**src/rtl/uart_rx_byte.sv**
```systemverilog
// ---------------------------------------------------------------------------
// uart_rx_byte
//
// Receive stage for the usb_rx pin. Deserialises 8N1 UART frames into bytes
// and presents each byte through a one-entry valid/ready holding register.
// Framing errors (stop bit low) and overruns (byte arrives while the holding
// register is still full) are reported as single-cycle pulses.
//
// Ports:
//   clk        system clock
//   rst_n      asynchronous active-low reset
//   rx         serial line, idle high, asynchronous to clk
//   data[7:0]  received byte, stable while valid=1
//   valid      data holds an unconsumed byte
//   ready      consumer accepts data on any cycle with valid&ready
//   frame_err  one-cycle pulse: stop bit sampled low, byte discarded
//   overrun    one-cycle pulse: completed byte dropped, register was full
// ---------------------------------------------------------------------------
module uart_rx_byte #(
    parameter int CLK_FREQ = 100_000_000,
    parameter int BAUD     = 1_000_000
) (
    input  logic       clk,
    input  logic       rst_n,
    input  logic       rx,
    output logic [7:0] data,
    output logic       valid,
    input  logic       ready,
    output logic       frame_err,
    output logic       overrun
);

    // Clocks per bit and the half-bit offset used to land samples mid-bit.
    localparam int N  = CLK_FREQ / BAUD;
    localparam int H  = N / 2;
    localparam int CW = $clog2(N + 1);

    // The counter runs 0..N-1 between samples, so compare against N-1 / H-1.
    localparam logic [CW-1:0] BIT_LAST  = CW'(N - 1);
    localparam logic [CW-1:0] HALF_LAST = CW'(H - 1);

    if (N < 4) begin : g_baud_check
        $error("uart_rx_byte: CLK_FREQ/BAUD must be at least 4");
    end

    typedef enum logic [2:0] {
        S_IDLE,
        S_START,
        S_DATA,
        S_STOP,
        S_BREAK
    } state_t;

    // -----------------------------------------------------------------------
    // Input synchroniser: two flops, reset to the idle (high) line level.
    // -----------------------------------------------------------------------
    logic [1:0] rx_sync;
    logic       rx_s;

    always_ff @(posedge clk or negedge rst_n) begin
        if (!rst_n) begin
            rx_sync <= 2'b11;
        end else begin
            rx_sync <= {rx_sync[0], rx};
        end
    end

    assign rx_s = rx_sync[1];

    // -----------------------------------------------------------------------
    // Receive FSM and holding register.
    //
    // The baud counter is cleared in IDLE, so on the first START cycle it
    // reads 0 and reaches H-1 exactly at cycle H after the falling edge.
    // Every later sample restarts it at 0, putting the next sample N cycles
    // on: data bit i lands at H+(i+1)*N and the stop bit at H+9*N.
    // -----------------------------------------------------------------------
    state_t        state;
    logic [CW-1:0] baud_cnt;
    logic [2:0]    bit_idx;
    logic [7:0]    shift;

    always_ff @(posedge clk or negedge rst_n) begin
        if (!rst_n) begin
            state     <= S_IDLE;
            baud_cnt  <= '0;
            bit_idx   <= '0;
            shift     <= '0;
            data      <= '0;
            valid     <= 1'b0;
            frame_err <= 1'b0;
            overrun   <= 1'b0;
        end else begin
            frame_err <= 1'b0;
            overrun   <= 1'b0;

            // Consumer handshake; a byte completing this same cycle below
            // overrides this and keeps valid high with the new data.
            if (valid && ready) begin
                valid <= 1'b0;
            end

            case (state)
                S_IDLE: begin
                    baud_cnt <= '0;
                    if (!rx_s) begin
                        state <= S_START;
                    end
                end

                S_START: begin
                    if (baud_cnt == HALF_LAST) begin
                        baud_cnt <= '0;
                        if (rx_s) begin
                            // Line went back high before mid start bit:
                            // treat as a glitch.
                            state <= S_IDLE;
                        end else begin
                            state   <= S_DATA;
                            bit_idx <= '0;
                        end
                    end else begin
                        baud_cnt <= baud_cnt + CW'(1);
                    end
                end

                S_DATA: begin
                    if (baud_cnt == BIT_LAST) begin
                        baud_cnt <= '0;
                        // LSB first: shift right, new bit enters at the top.
                        shift <= {rx_s, shift[7:1]};
                        if (bit_idx == 3'd7) begin
                            state <= S_STOP;
                        end else begin
                            bit_idx <= bit_idx + 3'd1;
                        end
                    end else begin
                        baud_cnt <= baud_cnt + CW'(1);
                    end
                end

                S_STOP: begin
                    if (baud_cnt == BIT_LAST) begin
                        baud_cnt <= '0;
                        if (rx_s) begin
                            // Return to IDLE immediately so a start bit
                            // directly after the stop bit is not missed.
                            state <= S_IDLE;
                            if (!valid || ready) begin
                                data  <= shift;
                                valid <= 1'b1;
                            end else begin
                                overrun <= 1'b1;
                            end
                        end else begin
                            // Bad stop bit: drop the byte and wait for the
                            // line to recover, so a held-low line is not
                            // read as a stream of 0x00 frames.
                            frame_err <= 1'b1;
                            state     <= S_BREAK;
                        end
                    end else begin
                        baud_cnt <= baud_cnt + CW'(1);
                    end
                end

                S_BREAK: begin
                    baud_cnt <= '0;
                    if (rx_s) begin
                        state <= S_IDLE;
                    end
                end

                default: begin
                    state    <= S_IDLE;
                    baud_cnt <= '0;
                end
            endcase
        end
    end

endmodule
```
**config.mk**
```make
export PLATFORM = asap7
export DESIGN_NAME = uart_rx_byte
export DESIGN_NICKNAME = d
export VERILOG_FILES = /design/src/rtl/uart_rx_byte.sv
export SDC_FILE = /design/constraint.sdc
export NUM_CORES = 1
export LEC_CHECK = 0
export ABC_CLOCK_PERIOD_IN_PS = 410
export BUFFER_PORTS_ARGS = -buffer_cell BUFx3_ASAP7_75t_R
export CAP_MARGIN = 30
export CORE_ASPECT_RATIO = 0.6
export CORE_UTILIZATION = 30
export CORNER = BC
export CTS_CLUSTER_SIZE = 10
export DETAILED_ROUTE_END_ITERATION = 10
export GPL_ROUTABILITY_DRIVEN = 1
export PLACE_DENSITY = 0.55
export REMOVE_ABC_BUFFERS = 1
export SETUP_SLACK_MARGIN = 30.0
export SKIP_LAST_GASP = 1
export SLEW_MARGIN = 20
export SYNTH_ARGS = -nofsm -noshare
export SYNTH_HDL_FRONTEND = slang
export SYNTH_SLANG_ARGS = --single-unit
```
**constraint.sdc**
```tcl
# times in ps, capacitances in fF
create_clock -name clk -period 410 [get_ports clk]
set_clock_uncertainty 20 [all_clocks]
set_input_delay 82 -clock clk [delete_from_list [all_inputs] [get_ports clk]]
set_output_delay 82 -clock clk [all_outputs]
set_load 0.5 [all_outputs]
```
==> results of run 1 <==
stage by stage:
stage / power [mW] / worst slack (ps) / cells
2_1_floorplan: 0.0882 / 173 / 186
3_3_place_gp: 0.0919 / 163 / 250
3_5_place_dp: 0.0919 / 160 / 250
4_1_cts: 0.174 / 157 / 257
5_1_grt: 0.178 / 151 / 257
6_report: 0.172 / 157 / 257
sequential cells by signal, indices dropped and copies added, names as in the netlist:
register and count:
data 8, shift 8, baud_cnt 7, bit_idx 3, state 3, rx_sync 2
frame_err 1, overrun 1, valid 1
metal layers:
metal / track usage / vias up
M1: - / 578
M2: 0.114 / 828
M3: 0.0641 / 62
M4: 0.0246 / 13
M5: 0.0119 / 0
M6: 0 / 0
M7: 0 / -
path summary, 6_finish.rpt:
path,depth (start not counted),end,slack [ps],startpoint
max,5,data[6],157,baud_cnt[0]
max in group asynchronous,1,rx_sync[1],304,rst_n
max reg2reg,5,data[6],157,baud_cnt[0]
min in group asynchronous,1,baud_cnt[4],29,rst_n
min,1,rx_sync[1],11,rx_sync[0]
min reg2reg,1,rx_sync[1],11,rx_sync[0]
cell families after synthesis:
family | after synthesis
AOI/OAI and AO/OA | 30
xor gates and xnor gates | 2
buffers and inverters | 29
DFF | 34
other | 1
and+or+nand+nor | 61
synthesized netlist by cell type (2+ instances only):
| cell | instances | area share |
|---|---|---|
| OR2x2 | 3 | 0.011 |
| OAI21x1 | 4 | 0.020 |
| AND4x1 | 5 | 0.021 |
| OR2x4 | 2 | 0.0098 |
| AND3x1 | 7 | 0.026 |
| OR5x1 | 2 | 0.0098 |
| OA211x2 | 2 | 0.0098 |
| INVx1 | 25 | 0.046 |
| DFFASRHQNx1 | 34 | 0.54 |
| AND2x2 | 16 | 0.059 |
| AOI21x1 | 16 | 0.078 |
| BUFx2 | 2 | 0.0061 |
| NOR2x1 | 5 | 0.018 |
| NAND2x1 | 9 | 0.033 |
| OR3x1 | 8 | 0.029 |
| AO21x1 | 5 | 0.018 |
power groups by stage:
| stage | logic, mW | clock network [mW] | registers [mW] |
|---|---|---|---|
| 5_1_grt | 0.00753 | 0.0879 | 0.0827 |
| 2_1_floorplan | 0.00331 | 0 | 0.0849 |
| 6_report | 0.00691 | 0.0823 | 0.0827 |
| 3_3_place_gp | 0.00692 | 0 | 0.0850 |
| 4_1_cts | 0.00694 | 0.0846 | 0.0827 |
| 3_5_place_dp | 0.00693 | 0 | 0.0850 |
layout make-up:
| type | count | share of cell area |
|---|---|---|
| Timing Repair Buffer | 14 | 0.0431 |
| Clock inverter | 1 | 0.00257 |
| Sequential cell | 34 | 0.454 |
| Multi-Input combinational cell | 93 | 0.334 |
| Tie cell | 34 | 0.0524 |
| Clock buffer | 6 | 0.0241 |
| Inverter | 25 | 0.0385 |
| Tap cell | 50 | 0.0513 |
worst max-delay path, cell delays in order, from the launching register on:
cell and delay, ps:
DFFASRHQNx1 53, OR2x2 24, OR5x1 56, OR5x2 55
AND2x2 20, AOI21x1 8
==> impl_metrics.ini, run 1 <==
[synth]
yosysSeqAreaShare = 0.539
yosys.area_share.simple = 0.239
synth_fa_ha_area_frac = 0
async_reset_ff_frac = 1.00
synth_compound_area_frac = 0.145
syn_inst = 157
synth_cell_types = 28
syn_area_um2 = 23.9
yosys_warnings = 1
synth_comb_area_leader = simple AND/OR/NAND/NOR gates
synth_ff_type = DFFASRHQNx1
synth-xor-area-share = 0.0134
syn_area_per_cell_um2 = 0.152
synth_seq_cells = 34

[cells_and_area]
fin_nets = 211
drive_gt1_frac = 0.246
num_antenna_cells = 0
nFillCells = 397
finish.utilization = 0.368
seq_area_um2 = 12.9
layout_common_cells = DFFASRHQNx1, TIEHIx1, INVx1, AOI21x1, AND2x2
multi_input_area_um2 = 9.49
stdcell_area_um2 = 28.4
area_growth_pct = 18.9

[status]
outcome = complete, no violations

[power]
peakVddDrop_uv = 1360
leakagePower_nw = 15.2
power_switching_mw = 0.0473
p_comb_frac = 0.040
pwr-share-seq = 0.481
p_clk_frac = 0.479
powerDensity_nw_per_um2 = 6050
switching_share = 0.275
p_int_mw = 0.125

[global_route]
gr-usage-all-layers = 0.0434
grt_pass1_wl_um = 640
overflow = 0
grt_max_degree = 35
grt_pass1_vias = 1317

[sta]
period_needed_ps = 253
report.final.slew_viol_count = 0
timing.final.crit_share = 0.616
rsz0062_at_grt = no
hold_violations = 0
finalSetupTns_ps = 0
worst_hold_slack_ps = 11.5
max_slew_margin = 0.751
worst_pin_slew_ps = 79.8
clock.fmax_ghz = 3.96
finalSetupViolCount = 0

[setup_path]
critPathLaunchType = register
crit_path_end_kind = register
critPathMaxFanout = 10
path_class = reg2reg
critical_path_required_ps = 417
arrival_ps = 260

[route]
wl_m4_um = 36
via_per_inst = 5.76
highest_layer = M5
wl_m2_um = 195
drtIter0Drc = 12
wl_per_cell_um = 1.52
wirelength_um = 390
drc = 0
antenna_left = 0
num_vias = 1481
dr_wl_m3_um = 151
drt_first_pass_iters = 3

[run]
maxCapViolCount = 0

[clocking]
clock_sinks = 34
cts_buffers = 5
cts_setup_buffers = 0
tritoncts = done
htree_levels = 2
cts_buffer_depth = 2
clk_pin_slew_worst_paths_ps = 15
root_buffer = BUFx4
clk_latency_ps = 41
cts_hold_buf = 0
cts-resized-gates = 0

[placed_design]
hpwlAfterDp_um = 287
place_congestion = 0.506
io_buffers = 14
placed_area_um2 = 27.6

[worst_hold_path]
min_path_type = reg2reg

[floorplan]
row_count = 25
start_util = 0.309
io_pins = 15
dieArea_um2 = 121
die-width_um = 13.5
chipHeight_um = 8.91
fp.coreArea_um2 = 77.3
No activity file was read; power rests on OpenSTA's default activity.
==> run 2, diff against run 1 <==
- ABC_AREA: unset -> 1
- ABC_CLOCK_PERIOD_IN_PS: 410 -> 220
- PLACE_DENSITY: 0.55 -> 0.56
- clock period: 410 -> 220 ps (I/O delays scaled with it)
==> run 2 against run 1 <==
- critical path depth is 3 higher
- flip-flop and latch count unchanged
- first-iteration DRC count rose to 4.5 times the previous value
- final area grew 44%
- maximum frequency rose by 32%
- total power up 110%
- routed wire length increased by 37%
- hold slack got worse by 9.2 ps
- clock-buffer cell count grew 1
- combinational power increased to 2.6 times the previous value
- largest power group is now clock
==> impl_metrics.ini, run 2 <==
[run]
maxCapViolCount = 0

[clocking]
cts_buffer_depth = 2
cts_buffers = 5
root_buffer = BUFx4
clk_latency_ps = 42
htree_levels = 2
tritoncts = done
clk_pin_slew_worst_paths_ps = 18
clock_sinks = 34

[power]
power.total_mw = 0.365
powerDensity_nw_per_um2 = 8940
leakagePower_nw = 27.4
peakVddDrop_uv = 2710

[cells_and_area]
layout_common_cells = BUFx3, DFFASRHQNx1, TIEHIx1, INVx1, NAND2x1
largestRegisters = data: 8 flops, shift: 8 flops, baud_cnt: 7 flops
final_cells = 366
num_antenna_cells = 0
nFillCells = 499
drive_gt1_frac = 0.403
area_growth_pct = 32.2
final_common_cell = BUFx3
stdcell_area_um2 = 40.8
fin_nets = 313
finish.utilization = 0.415

[sta]
timing.final.crit_share = 0.872
report.final.slew_viol_count = 0
worst_pin_slew_ps = 53.3
finalSetupTns_ps = 0
finalSetupViolCount = 0
max_slew_margin = 0.833
setup_slack_ps = 28.2
worst_hold_slack_ps = 2.24
hold_violations = 0
period_needed_ps = 192
clock.fmax_ghz = 5.21
rsz0062_at_grt = yes

[synth]
async_reset_ff_frac = 1.00
synth_top_area_cell = DFFASRHQNx1
yosys_warnings = 1
synth_seq_cells = 34
synth_ff_type = DFFASRHQNx1
yosysSeqAreaShare = 0.418
yosys-top-cells-area = DFFASRHQNx1, NAND2x1, NAND2x2
synth_cell_types = 30
syn_area_um2 = 30.9
syn_area_per_cell_um2 = 0.146
synth_top_area_frac = 0.418
synth_common_cells = DFFASRHQNx1, INVx1, NAND2x1
syn_inst = 211
synth_most_common_cell = DFFASRHQNx1

[route]
wirelength_um = 533
via_per_inst = 5.58
drc = 0
antenna_left = 0
drt_first_pass_iters = 3
wl_per_cell_um = 1.46
num_vias = 2042
drtIter0Drc = 54

[floorplan]
start_util = 0.314
die-width_um = 15.1
io_pins = 15
dieArea_um2 = 149
chipHeight_um = 9.86
fp.coreArea_um2 = 98.4
row_count = 28

[setup_path]
path_class = reg2reg
rrSetupSlack_ps = 28
crit_path_end_kind = register
rr_worst_depth = 8
critPathLaunchType = register
arrival_ps = 201
r2r-start = state[2]
r2r_end = data[1]
critPathMaxFanout = 5
critical_path_required_ps = 229
cp-startpoint = state[2]

[worst_hold_path]
min_to = valid
min_from = ready
min_path_cells = 3
min_path_type = in2reg

[placed_design]
io_buffers = 14
preCtsSetupSlack_ps = 12.4
dp_cells = 324
placed_area_um2 = 35.7
hpwlAfterDp_um = 385
place_congestion = 0.537

[global_route]
gr-usage-all-layers = 0.0460
overflow = 0
grt_pass1_vias = 1745
grt_max_degree = 17
grt_pass1_wl_um = 861

[status]
outcome = complete, no violations
## run 2: changes by cell type after synthesis, moves of 4 or more
cell | before | now
AND4x1 | 5 | 0
NAND2x2 | 0 | 15
AO21x1 | 5 | 14
NAND2x1 | 9 | 25
OAI21x1 | 4 | 9
AOI21x1 | 16 | 4
NOR3x1 | 0 | 5
NAND3x1 | 1 | 12
OR3x1 | 8 | 1
AND2x2 | 16 | 4
INVx1 | 25 | 30
INVx2 | 0 | 4
NOR2x1 | 5 | 19
NOR2x2 | 0 | 7
## run 2: what timing repair did
item                                    CTS  global route
hold buffers                              5             0
gates resized for setup                  12             7
cloned                                    1             0
endpoints found under the hold margin    21             0
endpoints found under the setup margin   28            28
setup buffers                            17            11
pin swaps                                11            14
## run 2: worst max path at each step
stage	to	slack, ps	cells after the start
after CTS	data[7]	28	8
after global placement	data[6]	14	6
final	data[1]	28	8
after global routing	data[6]	22	8
after detailed placement	data[1]	12	8
after floorplan	data[1]	5	7
## run 2: area by class of cell
cell class | instances | area, um2 | area share
flip-flops and latches | 34 | 12.9 | 0.316
tie cells | 34 | 1.49 | 0.0365
well taps | 56 | 1.63 | 0.0400
repair buffers | 63 | 6.05 | 0.148
clock buffers | 7 | 0.919 | 0.0225
multi-input cells | 132 | 15.8 | 0.387
clock inverters | 1 | 0.0875 | 0.00214
inverters | 39 | 1.95 | 0.0479
## run 2: report_power, final
group          switching [mW]  internal, mW
combinational          0.0133       0.00441
sequential           0.000318         0.153
clock                  0.0855         0.108
## run 2: cells by family (layout without fill, tap and decap cells)
| group | Yosys count | in the layout | share of synthesized area |
|---|---|---|---|
| buf+inv | 44 | 110 | 0.0874 |
| flops | 34 | 34 | 0.418 |
| xor+xnor | 2 | 2 | 0.0104 |
| simple gates | 98 | 98 | 0.377 |
| compound gates | 32 | 32 | 0.106 |
| other cells | 1 | 34 | 0.00142 |
## run 2: worst max-delay path: stages, from the launching register on
cell	delay [ps]
DFFASRHQNx1	44
BUFx3	16
INVx3	5
OR4x1	28
NOR2x2	14
BUFx6f	17
BUFx6f	14
NAND3x1	9
NAND2x2	10
## run 2: layer usage
layer / vias up / global-route usage / routed length, um
M5: 0 / 0.00592 / 3
M6: 0 / 0 / 0
M1: 808 / - / -
M3: 73 / 0.0674 / 213
M2: 1151 / 0.132 / 275
M4: 10 / 0.0218 / 41
M7: - / 0 / 0
==> run 3, diff against run 2 <==
- CORE_UTILIZATION: 30 -> 50
- PLACE_DENSITY: 0.56 -> 0.79
==> run 3 against run 2 <==
- the flow now finishes with violations (negative hold slack)
- critical path depth is the same
- register-to-register slack worse by 4 ps
- cell count is 5.5% lower
- non-clock buffer count shrank 8
- global-route usage is 2.0 points higher
- final area down 3.0%
- via count fell by 0.93%
- die area is 34% lower
- clock-buffer cell count increased by 1
- total power is 7.9% lower
- maximum frequency shrank 2.3%
- largest cell class unchanged
==> impl_metrics.ini, run 3 (synthesis results as in run 2) <==
[power]
powerDensity_nw_per_um2 = 8490
p_int_mw = 0.243
pwr-share-seq = 0.456
switching_share = 0.276
leakagePower_nw = 26.4
p_clk_frac = 0.497
power_switching_mw = 0.0927
peakVddDrop_uv = 4620
p_comb_frac = 0.048

[floorplan]
chipHeight_um = 8.08
row_count = 22
die-width_um = 12.1
start_util = 0.514
io_pins = 15
fp.coreArea_um2 = 60.0
dieArea_um2 = 98.1

[sta]
clock.fmax_ghz = 5.10
timing.final.crit_share = 0.892
finalSetupTns_ps = 0
rsz0062_at_grt = yes
period_needed_ps = 196
max_slew_margin = 0.717
worst_pin_slew_ps = 90.6
report.final.slew_viol_count = 0
hold_violations = 3
worst_hold_slack_ps = -0.821
finalSetupViolCount = 0

[global_route]
grt_pass1_vias = 1799
overflow = 0
grt_max_degree = 35
gr-usage-all-layers = 0.0655
grt_pass1_wl_um = 833

[cells_and_area]
fin_nets = 305
final_common_cell = BUFx3
largestRegisters = data: 8 flops, shift: 8 flops, baud_cnt: 7 flops
num_antenna_cells = 0
layout_common_cells = BUFx3, DFFASRHQNx1, TIEHIx1, INVx1, NAND2x1
stdcell_area_um2 = 39.6
drive_gt1_frac = 0.391
area_growth_pct = 28.3

[setup_path]
critical_path_required_ps = 225
arrival_ps = 201
rrSetupSlack_ps = 24
critPathLaunchType = register
path_class = reg2reg
crit_path_end_kind = register
rr_worst_depth = 8
critPathMaxFanout = 8

[placed_design]
hpwlAfterDp_um = 371
placed_area_um2 = 35.1
place_congestion = 0.522
io_buffers = 14

[clocking]
tritoncts = done
cts_buffers = 5
root_buffer = BUFx2
clk_latency_ps = 38
clk_pin_slew_worst_paths_ps = 23
clock_sinks = 34
cts_buffer_depth = 2
htree_levels = 2

[route]
wirelength_um = 518
drc = 0
drt_first_pass_iters = 4
num_vias = 2023
drtIter0Drc = 56
antenna_left = 0
wl_per_cell_um = 1.50
via_per_inst = 5.85

[run]
maxCapViolCount = 0

[status]
violations = negative hold slack
outcome = finished, violations left

[worst_hold_path]
min_path_type = in2async
==> run 3: cell count changes in the layout (fill, tap and decap cells not counted), moves of 3 or more <==
cell    previous run  this run
BUFx2              5         9
BUFx6f            10         7
BUFx4              5         0
BUFx3             47        44
==> run 3: power by group through the flow <==
stage                     clock network, mW  registers, mW  logic (mW)
after detailed placement                  0          0.158      0.0147
after floorplan                           0          0.158     0.00747
after global placement                    0          0.158      0.0145
final                                 0.167          0.153      0.0160
after global routing                  0.173          0.153      0.0172
after CTS                             0.166          0.153      0.0159
==> run 3: worst max-delay path: stages, from the launching register on <==
cell and delay [ps]:
DFFASRHQNx1 50, INVx3 9, NAND2x2 13, NOR2x2 11, NAND2x2 13, NOR2x2 14
BUFx6f 19, AO21x1 22, NAND2x2 8
==> run 3: per-layer routing <==
layer / GRT usage / part of all wire / up-vias / routed length [um]
M3: 0.110 / 0.46 / 97 / 239
M4: 0.0244 / 0.093 / 15 / 48
M2: 0.176 / 0.42 / 1119 / 219
M6: 0 / 0 / 0 / 0
M7: 0 / 0 / - / 0
M5: 0.0132 / 0.019 / 0 / 10
M1: - / - / 792 / -
==> run 3: path summary, 6_finish.rpt <==
| check | start | end |
|---|---|---|
| setup / recovery | baud_cnt[1] | data[0] |
| hold / removal | rst_n | overrun |
| setup reg to reg | baud_cnt[1] | data[0] |
| max in group asynchronous | rst_n | rx_sync[0] |
| hold reg to reg | rx_sync[0] | rx_sync[1] |
| min in group clk | rx | rx_sync[0] |
==> run 3: area by class of cell <==
cell class	instances	area, um2
tap	44	1.28
sequential	34	12.9
tie	34	1.49
timing repair buffer	55	5.21
multi-input combinational	132	15.9
fill	287	20.4
inverter	39	1.98
clock buffer	8	0.846
==> run 3: metrics by stage <==
step	hold WS [ps]	power (mW)	setup slack [ps]	std cells	util
after CTS	4.94	0.335	21.1	335	0.639
after detailed placement	12.1	0.173	16.6	308	0.586
after floorplan	-1.79	0.166	4.65	239	-
final	-0.821	0.336	23.8	346	0.660
after global routing	-2.07	0.344	18.6	346	0.660
after global placement	11.2	0.173	17.7	308	0.586
==> run 3: what timing repair did <==
| item | CTS | global route |
|---|---|---|
| resized for setup | 9 | 8 |
| hold buffers | 3 | 0 |
| pin swaps | 9 | 13 |
| gates cloned | 0 | 0 |
| setup endpoints to repair | 27 | 27 |
| setup buffers | 16 | 11 |
| endpoints found under the hold margin | 33 | 0 |
